### config.mk
export PLATFORM = ihp-sg13g2
export DESIGN_NAME = motion_sequencer_flat
export DESIGN_NICKNAME = d
export VERILOG_FILES = /design/src/rtl/motion_sequencer_if.sv /design/src/rtl/motion_sequencer.sv /design/src/flat_wrapper.sv
export SDC_FILE = /design/constraint.sdc
export NUM_CORES = 1
export LEC_CHECK = 0
export ABC_AREA = 1
export BUFFER_PORTS_ARGS = -buffer_cell sg13g2_buf_2
export CAP_MARGIN = 10
export CORE_MARGIN = 24
export CORE_UTILIZATION = 54
export CTS_CLUSTER_SIZE = 8
export DETAILED_ROUTE_END_ITERATION = 12
export GPL_TIMING_DRIVEN = 0
export PLACE_DENSITY_LB_ADDON = 0.3
export SKIP_LAST_GASP = 1
export SLEW_MARGIN = 10
export SYNTH_ARGS = -nofsm -noshare
export SYNTH_HDL_FRONTEND = slang
export SYNTH_SLANG_ARGS = --single-unit
### constraint.sdc
create_clock -name WF_CLK -period 10.3 [get_ports WF_CLK]
set_input_delay 1.545 -clock WF_CLK [delete_from_list [all_inputs] [get_ports WF_CLK]]
set_output_delay 1.545 -clock WF_CLK [all_outputs]
set_load 0.01 [all_outputs]
### src/rtl/motion_sequencer_if.sv
// Command bus into the motion sequencer: valid/ready handshake plus the
// fields of one motion command (STOP, DRIVE or STEP).
interface motion_sequencer_if;
  logic        cmd_valid;
  logic        cmd_ready;
  logic [1:0]  cmd_type;
  logic        cmd_dirL;
  logic        cmd_dirR;
  logic [15:0] cmd_speedL;
  logic [15:0] cmd_speedR;
  logic [15:0] cmd_degL;
  logic [15:0] cmd_degR;
  logic [23:0] cmd_dur;

  modport master (
    output cmd_valid, cmd_type, cmd_dirL, cmd_dirR, cmd_speedL, cmd_speedR,
           cmd_degL, cmd_degR, cmd_dur,
    input  cmd_ready
  );

  modport slave (
    input  cmd_valid, cmd_type, cmd_dirL, cmd_dirR, cmd_speedL, cmd_speedR,
           cmd_degL, cmd_degR, cmd_dur,
    output cmd_ready
  );
endinterface

### src/rtl/motion_sequencer.sv
// Queues motion commands in a small FIFO and sequences the shared motor-drive
// path between the speed controller and the step controller.
module motion_sequencer #(
  parameter int DEPTH        = 4,
  parameter int STEP_ARM     = 2,
  parameter int STEP_TIMEOUT = 48000000
) (
  input  logic                   WF_CLK,
  input  logic                   rst,
  motion_sequencer_if.slave      cmd,
  input  logic                   abort,
  input  logic                   step_done,
  output logic                   driver_sel,
  output logic                   speedctl_en,
  output logic                   stepctl_en,
  output logic [15:0]            degreeL,
  output logic [15:0]            degreeR,
  output logic [15:0]            speedL,
  output logic [15:0]            speedR,
  output logic                   motorL_dir,
  output logic                   motorR_dir,
  output logic                   busy,
  output logic                   cmd_done,
  output logic                   step_err,
  output logic [$clog2(DEPTH):0] fifo_count
);

  localparam int PW   = $clog2(DEPTH);
  localparam int CW   = PW + 1;
  localparam int TW   = $clog2(STEP_TIMEOUT + 1);
  localparam int CNTW = (TW > 24) ? TW : 24;

  localparam logic [2:0] S_IDLE       = 3'd0;
  localparam logic [2:0] S_DRIVE      = 3'd1;
  localparam logic [2:0] S_STEP_START = 3'd2;
  localparam logic [2:0] S_STEP_WAIT  = 3'd3;
  localparam logic [2:0] S_STOP       = 3'd4;

  typedef struct packed {
    logic [1:0]  typ;
    logic        dir_l;
    logic        dir_r;
    logic [15:0] spd_l;
    logic [15:0] spd_r;
    logic [15:0] deg_l;
    logic [15:0] deg_r;
    logic [23:0] dur;
  } cmd_t;

  cmd_t            mem_q [DEPTH];
  cmd_t            mem_d [DEPTH];
  cmd_t            entry;
  cmd_t            head;
  logic [PW-1:0]   wr_ptr_q, wr_ptr_d, rd_ptr_q, rd_ptr_d;
  logic [CW-1:0]   count_q, count_d;
  logic [2:0]      state_q, state_d;
  logic [CNTW-1:0] cnt_q, cnt_d;
  logic            push, pop, clear_out;

  logic            driver_sel_q, driver_sel_d, speedctl_en_q, speedctl_en_d;
  logic            stepctl_en_q, stepctl_en_d, dir_l_q, dir_l_d, dir_r_q, dir_r_d;
  logic [15:0]     degree_l_q, degree_l_d, degree_r_q, degree_r_d;
  logic [15:0]     speed_l_q, speed_l_d, speed_r_q, speed_r_d;
  logic            busy_q, busy_d, cmd_done_q, cmd_done_d, step_err_q, step_err_d;

  assign entry = '{typ: cmd.cmd_type, dir_l: cmd.cmd_dirL, dir_r: cmd.cmd_dirR,
                   spd_l: cmd.cmd_speedL, spd_r: cmd.cmd_speedR,
                   deg_l: cmd.cmd_degL, deg_r: cmd.cmd_degR, dur: cmd.cmd_dur};
  assign head  = mem_q[rd_ptr_q];

  // Gated by rst so the port reads 0 while reset is held.
  assign cmd.cmd_ready = ~rst & ~abort & (count_q < CW'(DEPTH));
  assign push          = cmd.cmd_valid & cmd.cmd_ready;

  always_comb begin
    state_d       = state_q;
    cnt_d         = cnt_q;
    wr_ptr_d      = wr_ptr_q;
    rd_ptr_d      = rd_ptr_q;
    count_d       = count_q;
    mem_d         = mem_q;
    pop           = 1'b0;
    clear_out     = 1'b0;
    driver_sel_d  = driver_sel_q;
    speedctl_en_d = speedctl_en_q;
    stepctl_en_d  = 1'b0;
    dir_l_d       = dir_l_q;
    dir_r_d       = dir_r_q;
    degree_l_d    = degree_l_q;
    degree_r_d    = degree_r_q;
    speed_l_d     = speed_l_q;
    speed_r_d     = speed_r_q;
    cmd_done_d    = 1'b0;
    step_err_d    = 1'b0;

    if (abort) begin
      state_d   = S_IDLE;
      cnt_d     = '0;
      wr_ptr_d  = '0;
      rd_ptr_d  = '0;
      count_d   = '0;
      clear_out = 1'b1;
    end else begin
      case (state_q)
        S_IDLE: begin
          clear_out = 1'b1;
          if (count_q != '0) begin
            pop           = 1'b1;
            clear_out     = 1'b0;
            cnt_d         = (head.dur == '0) ? CNTW'(1) : CNTW'(head.dur);
            dir_l_d       = head.dir_l;
            dir_r_d       = head.dir_r;
            speed_l_d     = head.spd_l;
            speed_r_d     = head.spd_r;
            degree_l_d    = '0;
            degree_r_d    = '0;
            driver_sel_d  = 1'b0;
            speedctl_en_d = 1'b0;
            case (head.typ)
              2'd1: begin
                state_d       = S_DRIVE;
                speedctl_en_d = 1'b1;
              end
              2'd2: begin
                state_d      = S_STEP_START;
                driver_sel_d = 1'b1;
                stepctl_en_d = 1'b1;
                degree_l_d   = head.deg_l;
                degree_r_d   = head.deg_r;
              end
              default: begin
                state_d   = S_STOP;
                clear_out = 1'b1;
              end
            endcase
          end
        end
        S_DRIVE, S_STOP: begin
          if (cnt_q <= CNTW'(1)) begin
            state_d    = S_IDLE;
            cmd_done_d = 1'b1;
            clear_out  = 1'b1;
          end else begin
            cnt_d = cnt_q - 1'b1;
          end
        end
        S_STEP_START: begin
          state_d = S_STEP_WAIT;
          cnt_d   = '0;
        end
        S_STEP_WAIT: begin
          // cnt_q counts completed STEP_WAIT cycles; early step_done is stale.
          if (step_done && (cnt_q >= CNTW'(STEP_ARM))) begin
            state_d    = S_IDLE;
            cmd_done_d = 1'b1;
            clear_out  = 1'b1;
          end else if (cnt_q >= CNTW'(STEP_TIMEOUT - 1)) begin
            state_d    = S_IDLE;
            step_err_d = 1'b1;
            clear_out  = 1'b1;
          end else begin
            cnt_d = cnt_q + 1'b1;
          end
        end
        default: begin
          state_d   = S_IDLE;
          clear_out = 1'b1;
        end
      endcase

      if (push) begin
        mem_d[wr_ptr_q] = entry;
        wr_ptr_d        = wr_ptr_q + 1'b1;
      end
      if (pop) begin
        rd_ptr_d = rd_ptr_q + 1'b1;
      end
      count_d = count_q + CW'(push) - CW'(pop);
    end

    if (clear_out) begin
      driver_sel_d  = 1'b0;
      speedctl_en_d = 1'b0;
      dir_l_d       = 1'b0;
      dir_r_d       = 1'b0;
      degree_l_d    = '0;
      degree_r_d    = '0;
      speed_l_d     = '0;
      speed_r_d     = '0;
    end

    busy_d = (state_d != S_IDLE) || (count_d != '0);
  end

  always_ff @(posedge WF_CLK or posedge rst) begin
    if (rst) begin
      for (int i = 0; i < DEPTH; i++) mem_q[i] <= '0;
      state_q       <= S_IDLE;
      cnt_q         <= '0;
      wr_ptr_q      <= '0;
      rd_ptr_q      <= '0;
      count_q       <= '0;
      driver_sel_q  <= 1'b0;
      speedctl_en_q <= 1'b0;
      stepctl_en_q  <= 1'b0;
      dir_l_q       <= 1'b0;
      dir_r_q       <= 1'b0;
      degree_l_q    <= '0;
      degree_r_q    <= '0;
      speed_l_q     <= '0;
      speed_r_q     <= '0;
      busy_q        <= 1'b0;
      cmd_done_q    <= 1'b0;
      step_err_q    <= 1'b0;
    end else begin
      mem_q         <= mem_d;
      state_q       <= state_d;
      cnt_q         <= cnt_d;
      wr_ptr_q      <= wr_ptr_d;
      rd_ptr_q      <= rd_ptr_d;
      count_q       <= count_d;
      driver_sel_q  <= driver_sel_d;
      speedctl_en_q <= speedctl_en_d;
      stepctl_en_q  <= stepctl_en_d;
      dir_l_q       <= dir_l_d;
      dir_r_q       <= dir_r_d;
      degree_l_q    <= degree_l_d;
      degree_r_q    <= degree_r_d;
      speed_l_q     <= speed_l_d;
      speed_r_q     <= speed_r_d;
      busy_q        <= busy_d;
      cmd_done_q    <= cmd_done_d;
      step_err_q    <= step_err_d;
    end
  end

  assign driver_sel  = driver_sel_q;
  assign speedctl_en = speedctl_en_q;
  assign stepctl_en  = stepctl_en_q;
  assign degreeL     = degree_l_q;
  assign degreeR     = degree_r_q;
  assign speedL      = speed_l_q;
  assign speedR      = speed_r_q;
  assign motorL_dir  = dir_l_q;
  assign motorR_dir  = dir_r_q;
  assign busy        = busy_q;
  assign cmd_done    = cmd_done_q;
  assign step_err    = step_err_q;
  assign fifo_count  = count_q;

endmodule

### src/flat_wrapper.sv
// flat-port wrapper written by rule: the top's interface ports become plain ports
module motion_sequencer_flat 
#(
  parameter int DEPTH        = 4,
  parameter int STEP_ARM     = 2,
  parameter int STEP_TIMEOUT = 48000000
)
  (WF_CLK, rst, abort, step_done, driver_sel, speedctl_en, stepctl_en, degreeL, degreeR, speedL, speedR, motorL_dir, motorR_dir, busy, cmd_done, step_err, fifo_count, cmd_cmd_valid, cmd_cmd_type, cmd_cmd_dirL, cmd_cmd_dirR, cmd_cmd_speedL, cmd_cmd_speedR, cmd_cmd_degL, cmd_cmd_degR, cmd_cmd_dur, cmd_cmd_ready);
  motion_sequencer_if cmd_i ();
  input  logic WF_CLK;
  input  logic rst;
  input  logic abort;
  input  logic step_done;
  output logic driver_sel;
  output logic speedctl_en;
  output logic stepctl_en;
  output logic [15:0] degreeL;
  output logic [15:0] degreeR;
  output logic [15:0] speedL;
  output logic [15:0] speedR;
  output logic motorL_dir;
  output logic motorR_dir;
  output logic busy;
  output logic cmd_done;
  output logic step_err;
  output logic [$clog2(DEPTH):0] fifo_count;
  input wire logic [$bits(cmd_i.cmd_valid)-1:0] cmd_cmd_valid;
  input wire logic [$bits(cmd_i.cmd_type)-1:0] cmd_cmd_type;
  input wire logic [$bits(cmd_i.cmd_dirL)-1:0] cmd_cmd_dirL;
  input wire logic [$bits(cmd_i.cmd_dirR)-1:0] cmd_cmd_dirR;
  input wire logic [$bits(cmd_i.cmd_speedL)-1:0] cmd_cmd_speedL;
  input wire logic [$bits(cmd_i.cmd_speedR)-1:0] cmd_cmd_speedR;
  input wire logic [$bits(cmd_i.cmd_degL)-1:0] cmd_cmd_degL;
  input wire logic [$bits(cmd_i.cmd_degR)-1:0] cmd_cmd_degR;
  input wire logic [$bits(cmd_i.cmd_dur)-1:0] cmd_cmd_dur;
  output wire logic [$bits(cmd_i.cmd_ready)-1:0] cmd_cmd_ready;
  assign cmd_i.cmd_valid = cmd_cmd_valid;
  assign cmd_i.cmd_type = cmd_cmd_type;
  assign cmd_i.cmd_dirL = cmd_cmd_dirL;
  assign cmd_i.cmd_dirR = cmd_cmd_dirR;
  assign cmd_i.cmd_speedL = cmd_cmd_speedL;
  assign cmd_i.cmd_speedR = cmd_cmd_speedR;
  assign cmd_i.cmd_degL = cmd_cmd_degL;
  assign cmd_i.cmd_degR = cmd_cmd_degR;
  assign cmd_i.cmd_dur = cmd_cmd_dur;
  assign cmd_cmd_ready = cmd_i.cmd_ready;
  motion_sequencer #(.DEPTH(DEPTH), .STEP_ARM(STEP_ARM), .STEP_TIMEOUT(STEP_TIMEOUT)) u_core (.WF_CLK(WF_CLK), .rst(rst), .cmd(cmd_i), .abort(abort), .step_done(step_done), .driver_sel(driver_sel), .speedctl_en(speedctl_en), .stepctl_en(stepctl_en), .degreeL(degreeL), .degreeR(degreeR), .speedL(speedL), .speedR(speedR), .motorL_dir(motorL_dir), .motorR_dir(motorR_dir), .busy(busy), .cmd_done(cmd_done), .step_err(step_err), .fifo_count(fifo_count));
endmodule
* Yosys cells after proc, flatten, opt, wreduce, memory -nomap -nowiden *
Cells that the tools add are included.

storage, ports and cells
  register bits after elaboration = 476
  latch bits = 0
  RAM bits = 0
  bits in read-only memories = 0
  bits of input ports = 97
  output and inout bits = 76
  word-level logic and storage cells = 178
  memories kept = 0

cells by class
  $add $sub $neg = 6
  multipliers = 0
  divide/modulo/power cells = 0
  order comparisons = 7
  equal/unequal tests = 11
  shift-type cells = 0
  muxes and demuxes = 80
  bitwise operators = 7
  reductions and logical operators = 18

operator list
  cell                   number
  $bwmux 368             1
  $mux 16                18
  $mux 92                3
  $bmux 92 s2            1
  $demux 92 s2           1
  $mux 26                5
  $pmux 26 s4            1
  $mux 1                 35
  $add 26x1->26 const B  1
  $ge 26x2->1 const B    1
  $ge 26x26->1 const B   1
  $le 26x1->1 const B    1
  $sub 26x1->26 const B  1
  $logic_not 24->1       1
  $mux 24                1
  $mux 3                 6
  $pmux 3 s4             1
  $ne 3x3->1 const B     3
  $reduce_bool 3->1      3
  $mux 2                 4
  $reduce_bool 2->1      4
  $eq 3x2->1 const B     2
  $ge 3x3->1 const B     2
  $not 2->3              2
  24 further kinds       30

* Logic depth before layout (Yosys ltp) *
Gate-level depths: netlist of the first run.

  depth after elaboration = 12
  depth in mapped cells = 24
  depth with buffers taken out = 20

* Worst setup path after synthesis of the first run *
Ideal clock, no wire load.

  kind = input port to output port
  start point = input port abort
  end point = output port cmd_cmd_ready
  data arrival time = 1.833 ns
  slack = 6.922 ns
  stages = 2
  cells stage by stage = buf_1 -> nor3_1

on the way
  longest elaborated chain between the ends = 3

RTL lines
  what                        line                    source
  from (decl)                 flat_wrapper.sv:12      input logic abort;
  $not 1->1 (no source line)  --
  $and 1x1->1 (2 in a row)    motion_sequencer.sv:72  assign cmd.cmd_ready = ~rst & ~abort & (count_q < CW'(DEPTH));
  to (decl)                   flat_wrapper.sv:36      output wire logic [$bits(cmd_i.cmd_ready)-1:0] cmd_cmd_ready;

Every way passes these cells.

* Worst setup path after layout of the first run *
Same ends and word-level chain as after synthesis.

==> results.json, run 1 <==
{
  "most_area_hungry_cell_type_in_the_yosys_netlist": "sg13g2_dfrbpq_1",
  "numClockSinks": 476,
  "gp_congestion": 0.513,
  "tapcell.inserted": 0,
  "detail_route.iter0.violations": 2120,
  "cp_data_required_time_ns": 8.76,
  "post_cts.repair.setup_buffers": 0,
  "cpPeakStageDelay_ns": 0.17,
  "number_of_antenna_violations_at_the_first_check_in_global_routing": 0,
  "worstHoldPathCells": 2,
  "grt_first_pass_wirelength_um": 164000,
  "rsz0062_at_grt": "false",
  "synth.cell_area_um2": 41200,
  "antenna_violating_nets_post_route": 0,
  "maxCapViolCount": 0,
  "source_to_sink_clock_delay_at_the_later_pin_of_the_worst_skew_pair_ns": 0.41,
  "post_synth_most_frequent_cells": "740 x sg13g2_nand2_1, 476 x sg13g2_dfrbpq_1, 447 x sg13g2_o21ai_1",
  "worst_r2r_path_depth": 16,
  "yosys_most_used_dff": "sg13g2_dfrbpq_1",
  "place_area_um2": 44700,
  "irDropWorstVdd_v": 0.00582,
  "postSynthNetCount": 2736,
  "antenna_cells_inserted": 0,
  "core-area_um2": 75100,
  "synth_cell_type_count": 34,
  "max-slew-margin-rel": 0.864,
  "floorplan.rows": 72,
  "floorplan.die_area_um2": 105000,
  "timing.final.hold_violations": 0,
  "fp.dieW_um": 324,
  "period_needed_ns": 3.55,
  "final_layout_size_suffix_gt1_frac": 0.104,
  "min_delay_worst_endpoint": "u_core.mem_q[254]$_DFFE_PP0P_",
  "finish.instance_area_um2": 48300,
  "dr.pass1.iters": 7,
  "pin_count": 173,
  "fanout_violations": 1,
  "cts-htree-levels": 4,
  "worst-setup-path-type": "input pin to output port",
  "cts_root_buffer_type": "sg13g2_buf_8",
  "area_growth_syn_to_fin_pct": 17.3,
  "power.static_leakage_nw": 1970,
  "metal3WireLength_um": 46900,
  "detailed_place_hpwl_um": 85800,
  "cts_resized": 0,
  "synth.top_cell.area_share": 0.566,
  "grt-ovfl-total": 0,
  "post-route-drc-count": 0,
  "setup_viol_count_final": 0,
  "p_total_w": 0.00685,
  "floorplan.initialDensity": 0.548,
  "place.port_buffers": 171,
  "worst_clock_skew_ns": 0.00701,
  "routedLengthmetal2_um": 52900,
  "synth.ff_latch_count": 476,
  "detail_route.wl_per_cell_um": 35.1,
  "tritoncts": "built",
  "ctsLongestPathBuffers": 3,
  "clkSlewWorstSetupHoldPaths_ns": 0.03,
  "post_drt_via_cell_ratio": 7.05,
  "hold_buffers": 0,
  "setup_slack_on_the_worst_flop_to_flop_path_ns": 7.29,
  "max_freq_mhz": 282,
  "grt_pass1_vias": 21270,
  "outcome": "finished, violations left",
  "fin_crit_sh": 0.345,
  "detailroute.via_count": 22255,
  "postRouteWirelength_um": 111000,
  "synthesis.area_per_instance_um2": 15.6,
  "maximum_number_of_pins_on_one_net_before_global_route_repair": 17,
  "grt_use_total": 0.133,
  "post_synth_main_area_contributors": "sg13g2_dfrbpq_1 57%, sg13g2_nand2_1 13%, sg13g2_o21ai_1 9.8%",
  "min-delay-path-class": "register to register",
  "power_per_cell_area_nw_per_um2": 142,
  "critical_path.cell_chain": "buf_1, nor3_1, buf_2",
  "timing.critical_path.to_type": "output port",
  "crit-reg2reg-launch": "u_core.rd_ptr_q[0]$_DFFE_PP0P_",
  "timing.hold.worst.start": "u_core.mem_q[254]$_DFFE_PP0P_",
  "timing.critical_path.slowest_stage_cell": "sg13g2_nor3_1",
  "cp_data_arrival_time_ns": 2.01,
  "worstPathMaxFanout": 7,
  "worstReg2RegEnd": "u_core.speedL[8]$_DFFE_PP0P_",
  "fillers": 3765,
  "design.final.nets": 3250,
  "ys_warn_count": 1,
  "metal4_wirelength_um": 10400,
  "tightest_slew_ns": 0.340,
  "dieHeight_um": 324,
  "setup.worst_path.start_class": "input pin",
  "synthMostInstantiatedCell": "sg13g2_nand2_1",
  "finalMaxSlewViolations": 0,
  "seq_area_frac_synth": 0.566,
  "netlist_instances": 2639,
  "violated_checks": "fanout limit",
  "cts-buffers-inserted": 77
}
==> cells by family after synthesis <==
kind of cell	Yosys count	share of synthesized area
AOI/OAI and AO/OA	777	0.176
xor gates and xnor gates	11	0.00388
DFF	476	0.566
buffers and inverters	403	0.0704
and+or+nand+nor	972	0.184
==> per-layer routing <==
layer | part of all wire | track usage | up-vias
Metal1 | - | - | 10197
Metal2 | 0.48 | 0.333 | 10611
Metal3 | 0.42 | 0.202 | 1394
Metal4 | 0.094 | 0.0101 | 53
Metal5 | 0.0054 | 0.000867 | -
==> flip-flops by register name (all words and copies together), names as in the netlist, 2 cells and up <==
| signal | count |
|---|---|
| u_core.rd_ptr_q | 2 |
| u_core.fifo_count | 3 |
| u_core.speedL | 16 |
| u_core.degreeR | 16 |
| u_core.state_q | 3 |
| u_core.degreeL | 16 |
| u_core.speedR | 16 |
| u_core.cnt_q | 26 |
| u_core.mem_q | 368 |
| u_core.wr_ptr_q | 2 |
==> through the flow <==
step | utilization | setup TNS, ns | hold WS [ns] | instances | worst slack (ns)
after floorplan | - | 0 | 0.268 | 2639 | 0.551
after global placement | 0.569 | -1001.79 | 0.278 | 2810 | -2.25
after detailed placement | 0.594 | 0 | 0.281 | 3074 | 6.59
after CTS | 0.643 | 0 | 0.289 | 3156 | 6.74
after global routing | 0.643 | 0 | 0.298 | 3156 | 6.71
final | 0.643 | 0 | 0.288 | 3156 | 6.75
==> worst max-delay path by stage <==
stage,from,endpoint,slack [ns],depth (start not counted)
2_1_floorplan,rst,u_core.busy$_DFF_PP0_,0.55,1
5_1_grt,abort,cmd_cmd_ready,6.71,3
3_3_place_gp,rst,u_core.degreeL[8]$_DFFE_PP0P_,-2.25,2
4_1_cts,abort,cmd_cmd_ready,6.74,3
3_5_place_dp,abort,u_core.mem_q[18]$_DFFE_PP0P_,6.59,11
6_report,abort,cmd_cmd_ready,6.75,3
==> worst max-delay path: cells and delay by family <==
| family | cells | cell delay (ns) |
|---|---|---|
| buffers and inverters | 2 | 0.28 |
| AND/OR/NAND/NOR | 1 | 0.17 |
==> cell type report <==
cell class / instances / area, um^2 / share of cell area
Clock inverter: 1 / 10.9 / 0.000225
Timing Repair Buffer: 435 / 3470 / 0.0718
Multi-Input combinational cell: 1760 / 15000 / 0.310
Inverter: 189 / 1070 / 0.0221
Sequential cell: 476 / 23300 / 0.483
Buffer: 214 / 1830 / 0.0379
Clock buffer: 81 / 3650 / 0.0756
==> cell usage in the layout, fill, tap and decap left out, types with 9 or more instances in the layout <==
master           Yosys  layout
sg13g2_nor2_2       10      10
sg13g2_nand2b_1     11      11
sg13g2_nand2_2      11      11
sg13g2_xnor2_1      10      10
sg13g2_nor2_1       48      48
sg13g2_o21ai_1     447     447
sg13g2_dfrbpq_1    476     476
sg13g2_nand3_1      72      72
sg13g2_buf_16        0      80
sg13g2_buf_1       175     439
sg13g2_nor3_1       17      17
sg13g2_a22oi_1      77      77
sg13g2_buf_4        17      17
sg13g2_inv_1       179     179
sg13g2_nand2_1     740     740
sg13g2_a21oi_1     238     238
sg13g2_buf_8         8       9
sg13g2_buf_2        14     185
sg13g2_a21o_1       13      13
sg13g2_nand4_1      45      45
==> where the power goes <==
| group | total, W | internal [W] | switching [W] |
|---|---|---|---|
| Sequential | 0.00328 | 0.00312 | 0.000158 |
| Combinational | 0.00186 | 0.000619 | 0.00124 |
| Clock | 0.00171 | 0.00114 | 0.000575 |
Power figures use the tool's default switching activity.
==> inputs of run 2 (changes only) <==
--- a/config.mk
+++ b/config.mk
@@ -5,11 +5,11 @@
 export SDC_FILE = /design/constraint.sdc
 export NUM_CORES = 1
 export LEC_CHECK = 0
-export ABC_AREA = 1
+export ABC_AREA = 0
 export BUFFER_PORTS_ARGS = -buffer_cell sg13g2_buf_2
 export CAP_MARGIN = 10
 export CORE_MARGIN = 24
-export CORE_UTILIZATION = 54
+export CORE_UTILIZATION = 60
 export CTS_CLUSTER_SIZE = 8
 export DETAILED_ROUTE_END_ITERATION = 12
 export GPL_TIMING_DRIVEN = 0
==> constraint.sdc (replaced) <==
create_clock -name WF_CLK -period 3.7 [get_ports WF_CLK]
set_input_delay 0.555 -clock WF_CLK [delete_from_list [all_inputs] [get_ports WF_CLK]]
set_output_delay 0.555 -clock WF_CLK [all_outputs]
set_load 0.01 [all_outputs]
==> results.json, run 2 <==
{
  "worst-setup-path-type": "register to register",
  "setup_viol_count_final": 0,
  "metal4_wirelength_um": 4880,
  "cts-htree-levels": 4,
  "ys_warn_count": 1,
  "floorplan.die_area_um2": 96700,
  "synth.cell_area_um2": 41500,
  "fin_crit_sh": 0.692,
  "final_layout_size_suffix_gt1_frac": 0.157,
  "metal3WireLength_um": 39800,
  "cp_data_arrival_time_ns": 2.82,
  "post-place-ws_ns": 1.11,
  "worst_clock_skew_ns": 0.0211,
  "cp_data_required_time_ns": 3.96,
  "worst_r2r_path_depth": 15,
  "irDropWorstVdd_v": 0.00632,
  "postSynthNetCount": 1897,
  "timing.final.hold_violations": 0,
  "p_total_w": 0.0155,
  "post_drt_via_cell_ratio": 7.35,
  "source_to_sink_clock_delay_at_the_later_pin_of_the_worst_skew_pair_ns": 0.41,
  "cts_resized": 0,
  "area_growth_syn_to_fin_pct": 16.2,
  "netlist_instances": 1800,
  "antenna_violating_nets_post_route": 0,
  "detailed_place_hpwl_um": 69700,
  "cts_root_buffer_type": "sg13g2_buf_8",
  "floorplan.initialDensity": 0.615,
  "post-route-drc-count": 0,
  "violated_checks": "fanout limit",
  "maximum_number_of_pins_on_one_net_before_global_route_repair": 17,
  "synthesis.area_per_instance_um2": 23.0,
  "design.final.nets": 2355,
  "regMostFlops": "u_core.mem_q",
  "grt_pass1_vias": 17183,
  "detail_route.iter0.violations": 1145,
  "post_cts.repair.setup_buffers": 0,
  "largest_register_ffs": 368,
  "post_synth_most_frequent_cells": "476 x sg13g2_dfrbpq_1, 373 x sg13g2_mux2_1, 147 x sg13g2_nand2_1",
  "synth.top_cell.area_share": 0.562,
  "worstPathMaxFanout": 8,
  "most_frequent_standard_cell_in_the_layout_excluding_fill_and_tap_cells": "sg13g2_dfrbpq_1",
  "power.static_leakage_nw": 1590,
  "grt_first_pass_wirelength_um": 135000,
  "hold_buffers": 0,
  "yosys_most_used_dff": "sg13g2_dfrbpq_1",
  "post_synth_main_area_contributors": "sg13g2_dfrbpq_1 56%, sg13g2_mux2_1 16%, sg13g2_mux4_1 8.5%",
  "tapcell.inserted": 0,
  "worstHoldPathCells": 2,
  "postRouteWirelength_um": 91200,
  "most_area_hungry_cell_type_in_the_yosys_netlist": "sg13g2_dfrbpq_1",
  "reg_top3": "u_core.mem_q: 368 flops, u_core.cnt_q: 26 flops",
  "pin_count": 173,
  "layout.area.seq_um2": 23300,
  "final_critical_path_setup_slack_ns": 1.14,
  "rsz0062_at_grt": "false",
  "setup.worst_path.start_class": "register",
  "routedLengthmetal2_um": 46400,
  "detail_route.wl_per_cell_um": 40.3,
  "ctsLongestPathBuffers": 3,
  "cts-buffers-inserted": 77,
  "maxCapViolCount": 0,
  "final_util": 0.714,
  "grt-ovfl-total": 0,
  "seq_area_frac_synth": 0.562,
  "synthMostInstantiatedCell": "sg13g2_dfrbpq_1",
  "gp_congestion": 0.568,
  "tritoncts": "built",
  "highest_count_cells_in_the_layout_ignoring_fill_and_taps": "476 x sg13g2_dfrbpq_1, 373 x sg13g2_mux2_1, 303 x sg13g2_buf_1",
  "floorplan.rows": 68,
  "clkSlewWorstSetupHoldPaths_ns": 0.02,
  "finalMaxSlewViolations": 0,
  "timing.critical_path.to_type": "register",
  "multiInputGateArea_um2": 16300,
  "tightest_slew_ns": 0.462,
  "outcome": "finished, violations left",
  "period_needed_ns": 2.56,
  "place.port_buffers": 172,
  "fanout_violations": 1,
  "numClockSinks": 476,
  "synth.ff_latch_count": 476,
  "fp.dieW_um": 311,
  "power_per_cell_area_nw_per_um2": 321,
  "dieHeight_um": 311,
  "number_of_antenna_violations_at_the_first_check_in_global_routing": 0,
  "core-area_um2": 67500,
  "detailroute.via_count": 16611,
  "dr.pass1.iters": 5,
  "fillers": 2681,
  "max_freq_mhz": 391,
  "max-slew-margin-rel": 0.816,
  "setup-tns-final_ns": 0,
  "min-delay-path-class": "register to register",
  "grt_use_total": 0.120,
  "antenna_cells_inserted": 0,
  "synth_cell_type_count": 33
}
==> run 2: routing by layer <==
layer | track usage | share of wire | vias to the layer above
Metal1 | - | - | 7920
Metal5 | 0 | 0.0018 | -
Metal4 | 0.00746 | 0.053 | 24
Metal3 | 0.188 | 0.44 | 629
Metal2 | 0.297 | 0.51 | 8038
==> run 2: path summary, 6_finish.rpt <==
path,startpoint,to,slack (ns)
worst max-delay path,u_core.cnt_q[2]$_DFFE_PP0P_,u_core.degreeL[9]$_DFFE_PP0P_,1.14
worst min-delay path,u_core.degreeR[11]$_DFFE_PP0P_,u_core.degreeR[11]$_DFFE_PP0P_,0.30
worst max register to register,u_core.cnt_q[2]$_DFFE_PP0P_,u_core.degreeL[9]$_DFFE_PP0P_,1.14
worst min register to register,u_core.degreeR[11]$_DFFE_PP0P_,u_core.degreeR[11]$_DFFE_PP0P_,0.30
max in group asynchronous,rst,u_core.mem_q[20]$_DFFE_PP0P_,2.04
min in group asynchronous,rst,u_core.mem_q[13]$_DFFE_PP0P_,0.63
==> run 2: power by group <==
group | switching (W) | internal [W] | total (W)
sequential | 0.000237 | 0.00791 | 0.00814
clock | 0.00156 | 0.00316 | 0.00472
combinational | 0.00137 | 0.00122 | 0.00259
total | 0.00317 | 0.0123 | 0.0155
==> run 2: final cells by class <==
type                            count  share of cell area
Sequential cell                   476               0.484
Timing Repair Buffer              379              0.0635
Multi-Input combinational cell   1113               0.339
Clock inverter                      1            0.000226
Buffer                            188              0.0355
Inverter                           23             0.00271
Clock buffer                       81              0.0758
==> run 2: worst max-delay path, stage by stage, from the launching register on <==
cell	delay [ns]
sg13g2_dfrbpq_1	0.18
sg13g2_buf_8	0.08
sg13g2_buf_1	0.13
sg13g2_nor3_1	0.28
sg13g2_and4_1	0.20
sg13g2_buf_1	0.10
sg13g2_a21oi_1	0.12
sg13g2_nor3_2	0.14
sg13g2_buf_8	0.10
sg13g2_buf_1	0.17
sg13g2_nand2_1	0.09
sg13g2_buf_4	0.10
sg13g2_buf_1	0.28
sg13g2_buf_4	0.17
sg13g2_buf_1	0.18
sg13g2_a21oi_1	0.12
==> run 2: logic make-up (layout without fill, tap and decap cells) <==
kind of cell    count (synthesis)  in the layout  synth area share
flops                         476            476             0.562
mux                           465            465             0.248
simple gates                  407            407            0.0872
compound gates                227            227            0.0537
buf+inv                       211            672            0.0442
xor+xnor                       14             14           0.00490
==> run 2: stage by stage <==
step           std cells  instance area, um^2  hold WS (ns)
2_1_floorplan       1800                41500         0.299
3_3_place_gp        1972                43000         0.282
3_5_place_dp        2179                44500         0.287
4_1_cts             2261                48200         0.295
5_1_grt             2261                48200         0.291
6_report            2261                48200         0.296
==> inputs of run 3 (changes only) <==
==> constraint.sdc (replaced) <==
create_clock -name WF_CLK -period 2.4 [get_ports WF_CLK]
set_input_delay 0.36 -clock WF_CLK [delete_from_list [all_inputs] [get_ports WF_CLK]]
set_output_delay 0.36 -clock WF_CLK [all_outputs]
set_load 0.01 [all_outputs]
==> results.json, run 3 (synthesized netlist as in run 2, its figures left out) <==
{
  "outcome": "finished, violations left",
  "violated_checks": "fanout limit",
  "setup.worst_path.start_class": "register",
  "floorplan.initialDensity": 0.615,
  "source_to_sink_clock_delay_at_the_later_pin_of_the_worst_skew_pair_ns": 0.42,
  "timing.critical_path.to_type": "register",
  "rsz0062_at_grt": "true",
  "grt-ovfl-total": 0,
  "share_of_power_burned_in_combinational_logic": 0.168,
  "grt.busiest_layer": "Metal2",
  "gp_congestion": 0.543,
  "detailed_place_hpwl_um": 70600,
  "cp_common_cell": "sg13g2_buf_1",
  "grt_use_total": 0.122,
  "dieHeight_um": 311,
  "antenna_cells_inserted": 0,
  "number_of_antenna_violations_at_the_first_check_in_global_routing": 0,
  "tritoncts": "built",
  "global_route.usage.metal3": 0.191,
  "largest_register_ffs": 368,
  "place.port_buffers": 172,
  "worst-setup-path-type": "register to register",
  "finalMaxSlewViolations": 0,
  "timing.critical_path.slowest_stage_cell": "sg13g2_or4_1",
  "p_clk_frac": 0.306,
  "maxCapViolCount": 0,
  "postRouteWirelength_um": 92200,
  "core-area_um2": 67500,
  "fp.dieW_um": 311,
  "max_freq_mhz": 439,
  "dr.pass1.iters": 5,
  "maximum_number_of_pins_on_one_net_before_global_route_repair": 17,
  "reg_top3": "u_core.mem_q: 368 flops, u_core.cnt_q: 26 flops",
  "cts-buffers-inserted": 77,
  "fin_crit_sh": 0.950,
  "detail_route.wl_per_cell_um": 40.7,
  "max-slew-margin-rel": 0.803,
  "critical_path.cell_chain": "buf_8, buf_1, nand4_1, buf_1, or4_1, a21oi_1, nor3_2, buf_8, buf_1, nand2_1, buf_4, buf_4, buf_4, buf_1, a21oi_1",
  "highest_count_cells_in_the_layout_ignoring_fill_and_taps": "476 x sg13g2_dfrbpq_1, 373 x sg13g2_mux2_1, 298 x sg13g2_buf_1",
  "place_area_um2": 44600,
  "post-route-drc-count": 0,
  "hold_buffers": 0,
  "grtUsagemetal4": 0.00480,
  "use_metal2": 0.303,
  "grt_first_pass_wirelength_um": 137000,
  "most_frequent_standard_cell_in_the_layout_excluding_fill_and_tap_cells": "sg13g2_dfrbpq_1",
  "floorplan.die_area_um2": 96700,
  "cp_data_required_time_ns": 2.69,
  "detail_route.iter0.violations": 1235,
  "cp_data_arrival_time_ns": 2.57,
  "min-delay-path-class": "input pin to register",
  "area_growth_syn_to_fin_pct": 16.3,
  "tightest_slew_ns": 0.493,
  "post_drt_via_cell_ratio": 7.47,
  "detailroute.via_count": 16900,
  "irDropWorstVdd_v": 0.00892,
  "cts_root_buffer_type": "sg13g2_buf_8",
  "numClockSinks": 476,
  "final_critical_path_setup_slack_ns": 0.120,
  "fanout_violations": 1,
  "pin_count": 173,
  "clkSlewWorstSetupHoldPaths_ns": 0.02,
  "ctsLongestPathBuffers": 3,
  "tapcell.inserted": 0,
  "netSwitchingPower_w": 0.00492,
  "period_needed_ns": 2.28,
  "final_layout_size_suffix_gt1_frac": 0.160,
  "worstPathMaxFanout": 8,
  "power_per_cell_area_nw_per_um2": 495,
  "switching_share": 0.206,
  "power.static_leakage_nw": 1590,
  "p_int_w": 0.0190,
  "regMostFlops": "u_core.mem_q",
  "final.hold.worst_slack_ns": 0.161,
  "floorplan.rows": 68,
  "cts-htree-levels": 4,
  "antenna_violating_nets_post_route": 0,
  "cpPeakStageDelay_ns": 0.26,
  "worst_clock_skew_ns": 0.0265,
  "design.final.nets": 2357,
  "grt_pass1_vias": 17346,
  "timing.final.hold_violations": 0,
  "post-place-ws_ns": -0.151,
  "setup_viol_count_final": 0,
  "finish.instance_area_um2": 48300,
  "p_seq_frac": 0.526
}
-- run 3: cell types whose count changed in the layout (fill, tap and decap cells not counted) --
cell	previous run	this run
sg13g2_inv_8	0	1
sg13g2_nor3_2	2	3
sg13g2_buf_2	238	244
sg13g2_nor3_1	20	19
sg13g2_buf_4	22	23
sg13g2_buf_1	303	298
sg13g2_inv_4	2	1
-- run 3: metal layers --
metal	wire [um]	vias up
Metal5	345	-
Metal4	4610	38
Metal3	40400	659
Metal2	46800	8272
Metal1	-	7931
-- run 3: path summary, 6_finish.rpt --
kind | startpoint | to | slack, ns | cells past startpoint
min reg2reg | u_core.speedL[3]$_DFFE_PP0P_ | u_core.speedL[3]$_DFFE_PP0P_ | 0.29 | 2
max in group asynchronous | rst | u_core.mem_q[203]$_DFFE_PP0P_ | 0.97 | 7
max reg2reg | u_core.cnt_q[2]$_DFFE_PP0P_ | u_core.degreeR[12]$_DFFE_PP0P_ | 0.12 | 15
max | u_core.cnt_q[2]$_DFFE_PP0P_ | u_core.degreeR[12]$_DFFE_PP0P_ | 0.12 | 15
min | cmd_cmd_degR[8] | u_core.mem_q[216]$_DFFE_PP0P_ | 0.16 | 2
min in group asynchronous | rst | u_core.mem_q[10]$_DFFE_PP0P_ | 0.50 | 3
-- run 3: final cells by class --
class	count	area, um^2
plain buffers	188	1710
clock buffers	81	3650
clock inverters	1	10.9
fillers	2706	19200
inverters	23	138
multi-input cells	1113	16300
flip-flops and latches	476	23300
repair buffers	381	3100
-- run 3: metrics by stage --
step	utilization	setup TNS [ns]	power [W]	std cells
final	0.715	0	0.0239	2263
after global routing	0.715	-0.0184	0.0245	2263
after CTS	0.715	0	0.0238	2263
after detailed placement	0.660	-2.74	0.0165	2181
after global placement	0.638	0	0.0162	1972
after floorplan	-	0	0.0153	1800
-- run 3: power groups by stage --
stage,combinational (W),sequential (W),clock [W]
after floorplan,0.00275,0.0125,0
after global placement,0.00362,0.0126,0
after detailed placement,0.00387,0.0126,0
after CTS,0.00392,0.0126,0.00730
after global routing,0.00428,0.0126,0.00760
final,0.00401,0.0126,0.00730
-- run 3: worst max-delay path: cells and delay by family, from the launching register on --
kind / cells / cell delay [ns]
compound gates: 2 / 0.23
buf+inv: 9 / 1.22
simple gates: 4 / 0.55
flops: 1 / 0.18
-- run 3: what timing repair did --
action	in CTS	in global routing
endpoints found under the setup margin	24	44
pin swaps	0	1
resized for setup	1	8
setup buffers	0	0
